$ cat src/rtl/imem_loader_pkg.sv
// Shared types and constants for the instruction-memory loader.
// The FSM state encoding and the frame geometry live here.
package imem_loader_pkg;

    typedef enum logic [2:0] {
        IDLE,
        HDR,
        DATA,
        WRITE,
        CHK,
        DONE,
        ERR
    } state_t;

    localparam int MAX_WORDS      = 32;
    localparam int BYTES_PER_WORD = 4;
    localparam int IDX_W          = $clog2(BYTES_PER_WORD);

    // A header is legal when it names between one and MAX_WORDS words.
    function automatic logic header_ok(input logic [7:0] n);
        return (n != 8'd0) && (n <= 8'(MAX_WORDS));
    endfunction

endpackage

$ cat src/rtl/imem_word_packer.sv
// Big-endian byte-to-word packer with a running XOR checksum.
// The first byte of a word ends up in the most significant lane.
module imem_word_packer
    import imem_loader_pkg::*;
#(
    parameter int DATA_W = 32
) (
    input  logic              clk,
    input  logic              reset,
    input  logic              clear,
    input  logic              accept,
    input  logic [7:0]        byte_data,
    output logic [DATA_W-1:0] word,
    output logic [7:0]        checksum,
    output logic              word_full
);

    logic [DATA_W-1:0] word_reg;
    logic [7:0]        checksum_reg;
    logic [IDX_W-1:0]  idx_reg;

    always_ff @(posedge clk) begin
        if (reset || clear) begin
            word_reg     <= '0;
            checksum_reg <= '0;
            idx_reg      <= '0;
        end else if (accept) begin
            word_reg     <= {word_reg[DATA_W-9:0], byte_data};
            checksum_reg <= checksum_reg ^ byte_data;
            idx_reg      <= idx_reg + IDX_W'(1);
        end
    end

    // Asserted in the same cycle as the byte that completes the word.
    assign word_full = accept && (idx_reg == IDX_W'(BYTES_PER_WORD - 1));
    assign word      = word_reg;
    assign checksum  = checksum_reg;

endmodule

$ cat src/rtl/imem_loader.sv
// Loads a framed byte stream into instruction memory and releases the
// core from reset only after a load completes with a matching checksum.
module imem_loader
    import imem_loader_pkg::*;
#(
    parameter int ADDR_W         = 5,
    parameter int DATA_W         = 32,
    parameter int TIMEOUT_CYCLES = 1024
) (
    input  logic              clk,
    input  logic              reset,
    input  logic              start,
    input  logic              byte_valid,
    input  logic [7:0]        byte_data,
    output logic              byte_ready,
    output logic              imem_we,
    output logic [ADDR_W-1:0] imem_addr,
    output logic [DATA_W-1:0] imem_wdata,
    output logic              core_hold,
    output logic              load_done,
    output logic              load_err
);

    localparam int TO_W = $clog2(TIMEOUT_CYCLES + 1);
    localparam int WL_W = $clog2(MAX_WORDS + 1);

    state_t            state_reg, state_next;
    logic [ADDR_W-1:0] wr_ptr_reg, wr_ptr_next;
    logic [WL_W-1:0]   words_left_reg, words_left_next;
    logic [TO_W-1:0]   timeout_reg, timeout_next;

    logic              receiving;
    logic              expired;
    logic              fire;
    logic              packer_clear;
    logic              packer_accept;
    logic              word_full;
    logic [7:0]        checksum;
    logic [DATA_W-1:0] packed_word;

    assign receiving = (state_reg == HDR) || (state_reg == DATA) || (state_reg == CHK);
    assign expired   = (timeout_reg == TO_W'(TIMEOUT_CYCLES));
    // Ready drops once the timeout expires so no byte is taken on the abort edge.
    assign byte_ready    = receiving && !expired;
    assign fire          = byte_valid && byte_ready;
    assign packer_accept = fire && (state_reg == DATA);

    imem_word_packer #(
        .DATA_W(DATA_W)
    ) u_packer (
        .clk       (clk),
        .reset     (reset),
        .clear     (packer_clear),
        .accept    (packer_accept),
        .byte_data (byte_data),
        .word      (packed_word),
        .checksum  (checksum),
        .word_full (word_full)
    );

    always_ff @(posedge clk) begin
        if (reset) begin
            state_reg      <= IDLE;
            wr_ptr_reg     <= '0;
            words_left_reg <= '0;
            timeout_reg    <= '0;
        end else begin
            state_reg      <= state_next;
            wr_ptr_reg     <= wr_ptr_next;
            words_left_reg <= words_left_next;
            timeout_reg    <= timeout_next;
        end
    end

    always_comb begin
        state_next      = state_reg;
        wr_ptr_next     = wr_ptr_reg;
        words_left_next = words_left_reg;
        timeout_next    = timeout_reg;
        packer_clear    = 1'b0;

        case (state_reg)
            IDLE, DONE, ERR: begin
                if (start) begin
                    state_next   = HDR;
                    wr_ptr_next  = '0;
                    timeout_next = '0;
                    packer_clear = 1'b1;
                end
            end
            HDR, DATA, CHK: begin
                if (expired) begin
                    state_next = ERR;
                end else if (fire) begin
                    timeout_next = '0;
                    case (state_reg)
                        HDR: begin
                            if (header_ok(byte_data)) begin
                                words_left_next = byte_data[WL_W-1:0];
                                state_next      = DATA;
                            end else begin
                                state_next = ERR;
                            end
                        end
                        DATA: begin
                            if (word_full) begin
                                state_next = WRITE;
                            end
                        end
                        default: begin
                            state_next = (byte_data == checksum) ? DONE : ERR;
                        end
                    endcase
                end else begin
                    timeout_next = timeout_reg + TO_W'(1);
                end
            end
            WRITE: begin
                wr_ptr_next     = wr_ptr_reg + ADDR_W'(1);
                words_left_next = words_left_reg - WL_W'(1);
                state_next      = (words_left_reg == WL_W'(1)) ? CHK : DATA;
            end
            default: begin
                state_next = IDLE;
            end
        endcase
    end

    // The packed word stays stable through WRITE because ready is low there.
    assign imem_we    = (state_reg == WRITE);
    assign imem_addr  = wr_ptr_reg;
    assign imem_wdata = packed_word;
    assign core_hold  = (state_reg != DONE);
    assign load_done  = (state_reg == DONE);
    assign load_err   = (state_reg == ERR);

endmodule

$ cat config.mk
export PLATFORM = asap7
export DESIGN_NAME = imem_loader
export DESIGN_NICKNAME = d
export VERILOG_FILES = /design/src/rtl/imem_loader_pkg.sv /design/src/rtl/imem_word_packer.sv /design/src/rtl/imem_loader.sv
export SDC_FILE = /design/constraint.sdc
export NUM_CORES = 1
export LEC_CHECK = 0
export CORE_MARGIN = 0.75
export CORE_UTILIZATION = 36
export CORNER = WC
export DETAILED_ROUTE_END_ITERATION = 10
export DONT_BUFFER_PORTS = 1
export PLACE_DENSITY = 0.56
export SKIP_CTS_REPAIR_TIMING = 1
export SLEW_MARGIN = 5
export SYNTH_ARGS = -nofsm -noshare
export SYNTH_HDL_FRONTEND = slang
export SYNTH_SLANG_ARGS = --single-unit
$ cat constraint.sdc
# times in ps, capacitances in fF
create_clock -name clk -period 620 [get_ports clk]
set_input_delay 93 -clock clk [delete_from_list [all_inputs] [get_ports clk]]
set_output_delay 93 -clock clk [all_outputs]
set_load 1 [all_outputs]
==> reports/summary.txt, run 1 <==
Avg Inst Size Synth - 0.126 sq um
Final ANT Viol Nets - 0
CP Data Required Time - 527 ps
Synth Instances - 424
Pwr Density - 6870 mW/mm^2
Final Skew - 6.07 ps
Post-route DRC violation count - 0
Worst rel slew slack - 53.0%
Seq cells post-synth - 67
CP peak stage delay - 117 ps
Synth warn - 1
Total track usage - 5.93%
CTS tree - done
Area Overhead vs Synth - 0.766%
Routed length per instance - 1.87 um
Max Fclk - 1.79 GHz
Setup TNS - 0 ps
CTS Buffer Depth - 2
Slew @ Worst Pin - 150 ps
First-pass DRT Iterations - 4
CP Buf/Inv Count - 1
Final Hold Viols - 0
Die width - 13.7 um
Worst endpoint data arrival time - 464 ps
Slowest library cell on the worst path - DFFHQNx1
Die H - 13.7 um
Reg clk slew, reported paths - 37 ps
Final max-slew violation count - 0
Row cnt - 44
Setup violators final - 0
CP max FO - 9
Share of cells above drive strength 1 - 30.3%
Fill count - 660
Clock Latency Late Sink - 92 ps
Fin crit share - 89.9%
Worst hold path class - in -> reg
Post-layout util - 37.2%
Nets - 390
Input/output buffers - 0
Status - complete, no violations
Multi-input logic area - 25.9 sq um
Final WL - 883 um
Htree depth - 3
Via count - 3190
CP endpoint kind - output port
Commonest non-fill, non-tap cell in the layout - DFFHQNx1
WHS - 7.36 ps
Total gr overflow - 0
Max FFs per register - 32
Tmin final - 557 ps
RSZ-0062 raised after global routing - no
N_diodes - 0
Synth cell types - 40
Num CTS Buffers - 9
Largest net degree at the start of global routing - 50
Crit path launch type - flop
Boundary pin count - 54
Synthesized cell area - 53.3 sq um
Iteration-0 DRC Markers - 76
Async set or reset register ratio after synthesis - 0%
Syn nets - 436
Peak supply drop - 1.50 mV
First-pass GRT wire length - 1390 um
Initial Utilization - 36.9%
Dpl hpwl - 610 um
GPL Wtd Cong - 0.515
Root buffer cell - BUFx4
Via density per instance - 6.77
Largest delay share family, worst path - simple AND/OR/NAND/NOR gates
Number of max-cap violations - 0
Sequential share of the synthesized area - 36.7%
Commonest cells after routing, fill and taps aside - DFFHQNx1 (67), INVx1 (53), NAND2x1 (40)
Main synth FF type - DFFHQNx1
Critical path, cell by cell - AND4x1, AND5x2, AO21x1, INVx1
Vias in the first global route - 2925
Die area - 187 sq um
Leakage - 0.667 uW
Reg area - 19.5 sq um
Critical path class - reg -> out
CTS Sinks - 67
Total core area - 144 sq um
## cell usage after synthesis, types with 5 or more instances
master	instances	share of area (%)
DFFHQNx1	67	37
INVx1	53	4.4
NAND2x1	40	6.6
OA211x2	37	8.1
BUFx2	32	4.4
AND3x1	24	3.9
AO21x1	19	3.1
BUFx3	18	3.0
AOI21x1	14	3.1
OA21x2	13	2.5
AND2x2	12	2.0
XNOR2x2	12	3.6
OAI21x1	11	2.4
OR3x1	10	1.6
BUFx6f	9	2.5
NOR2x1	8	1.3
AOI211x1	5	1.6
OR2x2	5	0.82
## cells by family (layout without fill, tap and decap cells)
group           Yosys count  in the layout  share of synthesized area, %
simple gates            115            115                          20.0
compound gates          110            110                          23.6
flops                    67             67                          36.7
buf+inv                 116             75                          14.8
xor+xnor                 16             16                          4.84
## routing by layer
layer / up-vias / wire length, um / global-route usage (%)
M3: 154 / 391 / 10.9
M4: 29 / 84 / 2.75
M6: 0 / 0 / 0
M5: 0 / 36 / 2.04
M2: 1711 / 371 / 13.5
M7: - / 0 / 0
M1: 1296 / - / -
## power by group
part / internal (uW) / leakage (uW) / switching [uW] / total, uW
combinational: 56.1 / 0.441 / 65.0 / 122
clock: 66.1 / 0.0539 / 40.9 / 107
sequential: 125 / 0.172 / 14.7 / 140
total: 247 / 0.667 / 121 / 369
## cell type report
class	count	area share [%]
clock inverters	3	0.950
clock buffers	13	4.53
well taps	88	4.78
multi-input cells	241	48.1
inverters	55	4.56
flip-flops and latches	67	36.4
repair buffers	4	0.652
## path summary, 6_finish.rpt
path | cells past startpoint | startpoint | slack (ps) | end
setup / recovery | 4 | timeout_reg[0] | 63 | byte_ready
hold / removal | 2 | reset | 7 | imem_addr[3]
setup reg to reg | 6 | state_reg[2] | 116 | state_reg[1]
hold reg to reg | 2 | imem_addr[4] | 101 | imem_addr[4]
## per-stage QoR
step	std cells	setup WS (ps)	total power (uW)	instance area (sq um)
after floorplan	424	166	276	53.3
after global placement	454	127	265	50.7
after detailed placement	454	126	266	50.7
after CTS	470	57.7	370	53.6
after global routing	471	39.9	382	53.7
final	471	62.7	369	53.7
Power figures use the tool's default switching activity.
==> run 2, diff against run 1 <==
- PLACE_DENSITY: 0.56 -> unset
==> run 2 against run 1 <==
Net effect:
- critical path depth stayed put
- sequential share of layout area up 0.59 points
- die area stayed put
- sequential cell count is the same
- via count decreased by 0.56%
- cell area fell by 1.6%
- critical path type unchanged
==> reports/summary.txt, run 2 (synthesized netlist as in run 1, its figures left out) <==
Status - complete, no violations
Root buffer cell - BUFx4
Reg area - 19.5 sq um (unchanged)
Multi-input logic area - 25.9 sq um (unchanged)
Slew @ Worst Pin - 156 ps (+5.34 ps)
Worst rel slew slack - 51.3% (-1.7 points)
Final Hold Viols - 0 (unchanged)
N_diodes - 0 (unchanged)
Reg clk slew, reported paths - 36 ps (about the same)
Input/output buffers - 0 (unchanged)
Total track usage - 6.06% (+0.13 points)
Fill count - 665 (+0.76%)
Setup violators final - 0 (unchanged)
Worst hold path class - in -> reg
Pwr Density - 6530 mW/mm^2 (-4.9%)
Tmin final - 561 ps (+3.65 ps)
CTS Buffer Depth - 2 (unchanged)
Power share of the combinational group - 35.3% (+2.3 points)
CTS Sinks - 67 (unchanged)
CTS tree - done
Htree depth - 3 (unchanged)
CP Data Required Time - 527 ps (about the same)
Largest net degree at the start of global routing - 43 (-14%)
Post-route DRC violation count - 0 (unchanged)
Commonest non-fill, non-tap cell in the layout - DFFHQNx1
Crit path launch type - flop
Critical path class - reg -> out
Pint - 224 uW (-9.6%)
Via density per instance - 6.73 (-0.56%)
Final max-slew violation count - 0 (unchanged)
Boundary pin count - 54 (unchanged)
Die area - 187 sq um (unchanged)
Number of max-cap violations - 0 (unchanged)
Clk pwr share - 24.1% (-4.9 points)
First-pass GRT wire length - 1420 um (+1.8%)
RSZ-0062 raised after global routing - no
Commonest cells after routing, fill and taps aside - DFFHQNx1 (67), INVx1 (53), NAND2x1 (40)
Max Fclk - 1.78 GHz (-0.65%)
Final Skew - 6.60 ps (+0.540 ps)
Routed length per instance - 1.88 um (+0.23%)
Post-layout util - 36.6% (-0.60 points)
Area Overhead vs Synth - -0.848%
Clock Latency Late Sink - 93 ps (about the same)
Post-route total power - 345 uW (-6.4%)
Share of cells above drive strength 1 - 30.3% (unchanged)
CP endpoint kind - output port
Via count - 3172 (-0.56%)
Total core area - 144 sq um (unchanged)
Final WL - 885 um (+0.23%)
Worst endpoint data arrival time - 468 ps (+4 ps)
Num CTS Buffers - 9 (unchanged)
Die H - 13.7 um (unchanged)
Die width - 13.7 um (unchanged)
Part of the power in registers - 40.6% (+2.6 points)
Iteration-0 DRC Markers - 119 (+57%)
GPL Wtd Cong - 0.519 (+0.87%)
CP max FO - 9 (unchanged)
Fin crit share - 90.5% (+0.59 points)
Worst R2R Setup Slack - 102 ps (-15 ps)
Peak supply drop - 1.80 mV (+20%)
Max FFs per register - 32 (unchanged)
P_sw - 121 uW (about the same)
Dpl hpwl - 619 um (+1.4%)
First-pass DRT Iterations - 4 (unchanged)
Vias in the first global route - 2939 (+0.48%)
Final ANT Viol Nets - 0 (unchanged)
Switching fraction of total power - 35.0% (+2.3 points)
Row cnt - 44 (unchanged)
Leakage - 0.652 uW (-2.3%)
Nets - 390 (unchanged)
Initial Utilization - 36.9% (unchanged)
Total gr overflow - 0 (unchanged)
Setup TNS - 0 ps (unchanged)
## run 2: cell count changes in the layout (fill, tap and decap cells not counted)
cell,change
BUFx5,-1
BUFx6f,+1
BUFx24,-2
INVx6,+2
CKINVDCx5p33,-1
INVx3,+1
## run 2: worst max-delay path, cell delays in order (launching register included)
cell and delay (ps):
DFFHQNx1 116, AND4x1 63, AND5x2 74, AO21x1 79, INVx1 44
## run 2: power groups by stage
stage | sequential (uW) | combinational [uW] | clock [uW]
finish | 140 | 122 | 83.1
global route | 141 | 129 | 87.6
CTS | 140 | 122 | 84.4
detailed placement | 145 | 121 | 0
global placement | 144 | 121 | 0
floorplan | 140 | 135 | 0
## run 2: path summary, 6_finish.rpt
kind	from	cells past startpoint	to
setup reg to reg	state_reg[2]	7	u_packer.word[9]
setup / recovery	timeout_reg[0]	4	byte_ready
hold / removal	reset	2	imem_addr[3]
hold reg to reg	imem_addr[4]	2	imem_addr[4]
## run 2: metrics by stage
step	worst slack [ps]	instance area, sq um	hold WS, ps	cells
after global routing	31.8	52.8	2.38	471
after detailed placement	111	50.7	86.6	454
after CTS	52.9	52.8	-21.5	470
final	59.0	52.8	7.96	471
after global placement	120	50.7	85.7	454
after floorplan	166	53.3	95.1	424
## run 2: cell type report
cell class / count / area share, %
timing repair buffer: 4 / 0.717
tap: 88 / 4.86
inverter: 55 / 4.64
clock inverter: 5 / 0.938
clock buffer: 11 / 2.95
multi-input combinational: 241 / 48.9
sequential: 67 / 37.0
## run 2: routing by layer
layer | global-route usage (%) | vias to the layer above | wire (um)
M1 | - | 1298 | -
M2 | 13.8 | 1707 | 364
M3 | 11.3 | 142 | 405
M4 | 2.82 | 25 | 89
M5 | 1.83 | 0 | 25
M6 | 0 | 0 | 0
M7 | 0 | - | 0
==> run 3, diff against run 2 <==
--- a/config.mk
+++ b/config.mk
@@ -11,4 +11,5 @@
 export DETAILED_ROUTE_END_ITERATION = 10
 export DONT_BUFFER_PORTS = 1
+export RECOVER_POWER = 50
 export SKIP_CTS_REPAIR_TIMING = 1
 export SLEW_MARGIN = 5
==> constraint.sdc (replaced) <==
# times in ps, capacitances in fF
create_clock -name clk -period 620 [get_ports clk]
set_input_delay 62 -clock clk [delete_from_list [all_inputs] [get_ports clk]]
set_output_delay 62 -clock clk [all_outputs]
set_load 1 [all_outputs]
==> run 3 against run 2 <==
Net effect:
- sequential cell count unchanged
- cell area rose by 0.91%
- fmax is 5.9% higher
- via count grew 2.3%
- critical path depth unchanged
- routed wire length rose by 3.5%
- sequential share of layout area down 0.33 points
- register-to-register slack worse by 8 ps
- die area stayed put
- power up 0.17%
- critical path type unchanged
- highest routed layer unchanged
==> reports/summary.txt, run 3 (synthesized netlist as in run 1, its figures left out) <==
Post-route DRC violation count - 0 (unchanged)
GPL Wtd Cong - 0.519 (unchanged)
Setup crit end - byte_ready
Part of the power in registers - 40.6% (about the same)
Routed length per instance - 1.91 um (+1.8%)
Boundary pin count - 54 (unchanged)
Peak supply drop - 1.80 mV (about the same)
Final ANT Viol Nets - 0 (unchanged)
Die H - 13.7 um (unchanged)
First-pass GRT wire length - 1420 um (unchanged)
CTS Sinks - 67 (unchanged)
Nets - 398 (+2.1%)
Vias in the first global route - 2939 (unchanged)
Total core area - 144 sq um (unchanged)
Iteration-0 DRC Markers - 119 (unchanged)
Max FFs per register - 32 (unchanged)
Crit path from - timeout_reg[0]
Worst endpoint data arrival time - 468 ps (about the same)
P_sw - 121 uW (+0.38%)
Max Fclk - 1.89 GHz (+5.9%)
Multi-input logic area - 25.8 sq um (-0.28%)
Htree depth - 3 (unchanged)
Worst R2R Start - state_reg[2]
Reg clk slew, reported paths - 36 ps (about the same)
Total track usage - 6.06% (unchanged)
Power share of the combinational group - 35.5% (+0.2 points)
Dpl hpwl - 619 um (unchanged)
Hold_sp - byte_data[2]
Commonest cells after routing, fill and taps aside - DFFHQNx1 (67), INVx1 (54), NAND2x1 (40)
CP endpoint kind - output port
Initial Utilization - 36.9% (unchanged)
Pint - 224 uW (about the same)
Switching fraction of total power - 35.1% (+0.074 points)
Share of cells above drive strength 1 - 31.2% (+0.91 points)
CTS tree - done
CP max FO - 9 (unchanged)
Area Overhead vs Synth - 0.0546%
Worst hold path class - in -> reg
Clk pwr share - 24.0% (about the same)
Setup violators final - 0 (unchanged)
Critical path class - reg -> out
RSZ-0062 raised after global routing - no
Fin crit share - 85.5% (-5.0 points)
Slew @ Worst Pin - 190 ps (+34.2 ps)
Leakage - 0.656 uW (+0.65%)
Final WL - 916 um (+3.5%)
Reg area - 19.5 sq um (unchanged)
Num CTS Buffers - 9 (unchanged)
Crit path launch type - flop
Input/output buffers - 0 (unchanged)
N_diodes - 0 (unchanged)
Clock Latency Late Sink - 93 ps (about the same)
Setup TNS - 0 ps (unchanged)
Fill count - 671 (+0.90%)
Worst R2R Setup Slack - 93 ps (-8 ps)
Root buffer cell - BUFx4
R2R Path End - u_packer.word[9]
Final Hold Viols - 0 (unchanged)
Post-layout util - 36.9% (+0.33 points)
Via density per instance - 6.77 (+0.56%)
Worst rel slew slack - 40.7% (-11 points)
Via count - 3244 (+2.3%)
CP Data Required Time - 558 ps (+31 ps)
CTS Buffer Depth - 2 (unchanged)
First-pass DRT Iterations - 4 (unchanged)
Die area - 187 sq um (unchanged)
Reg2Reg Depth - 7 (unchanged)
Pwr Density - 6480 mW/mm^2 (-0.73%)
Die width - 13.7 um (unchanged)
Final max-slew violation count - 0 (unchanged)
Tmin final - 530 ps (-31.0 ps)
Number of max-cap violations - 0 (unchanged)
Final Skew - 6.75 ps (+0.149 ps)
Largest net degree at the start of global routing - 43 (unchanged)
Total gr overflow - 0 (unchanged)
Commonest non-fill, non-tap cell in the layout - DFFHQNx1
Status - complete, no violations
Row cnt - 44 (unchanged)
-- run 3: final cells by class --
| cell class | instances | area share (%) |
|---|---|---|
| Sequential cell | 67 | 36.6 |
| Timing Repair Buffer | 12 | 1.80 |
| Inverter | 55 | 4.54 |
| Clock inverter | 5 | 0.930 |
| Multi-Input combinational cell | 241 | 48.3 |
| Tap cell | 88 | 4.81 |
| Clock buffer | 11 | 2.93 |
-- run 3: how the worst min path moves through the flow --
stage                                       to  cells after the start
after global routing         words_left_reg[2]                      3
after detailed placement          imem_addr[1]                      1
after floorplan           u_packer.checksum[0]                      2
final                        words_left_reg[2]                      3
after global placement            imem_addr[1]                      1
after CTS                         imem_addr[4]                      1
-- run 3: routing by layer --
metal	GRT usage [%]	vias up	routed length (um)
M1	-	1314	-
M3	11.3	147	418
M6	0	0	0
M4	2.82	23	93
M2	13.8	1760	380
M5	1.83	0	23
M7	0	-	0
-- run 3: critical path, cell delays in order, from the launching register on --
cell	delay, ps
DFFHQNx1	116
AND4x1	63
AND5x2	73
AO21x1	79
INVx1	45
-- run 3: stage by stage --
step	hold WS [ps]	instances	worst slack (ps)	area (sq um)	total power [uW]
CTS	-52.5	470	83.9	52.8	347
global route	0.765	479	62.7	53.3	359
global placement	54.7	454	120	50.7	265
detailed placement	55.6	454	111	50.7	266
floorplan	90.0	424	166	53.3	276
finish	5.11	479	90.0	53.3	346
-- run 3: power by group through the flow --
stage	Sequential [uW]	Combinational, uW	Clock (uW)
after floorplan	140	135	0
after global placement	144	121	0
after global routing	141	130	87.7
after detailed placement	145	121	0
final	140	123	82.9
after CTS	140	122	84.4
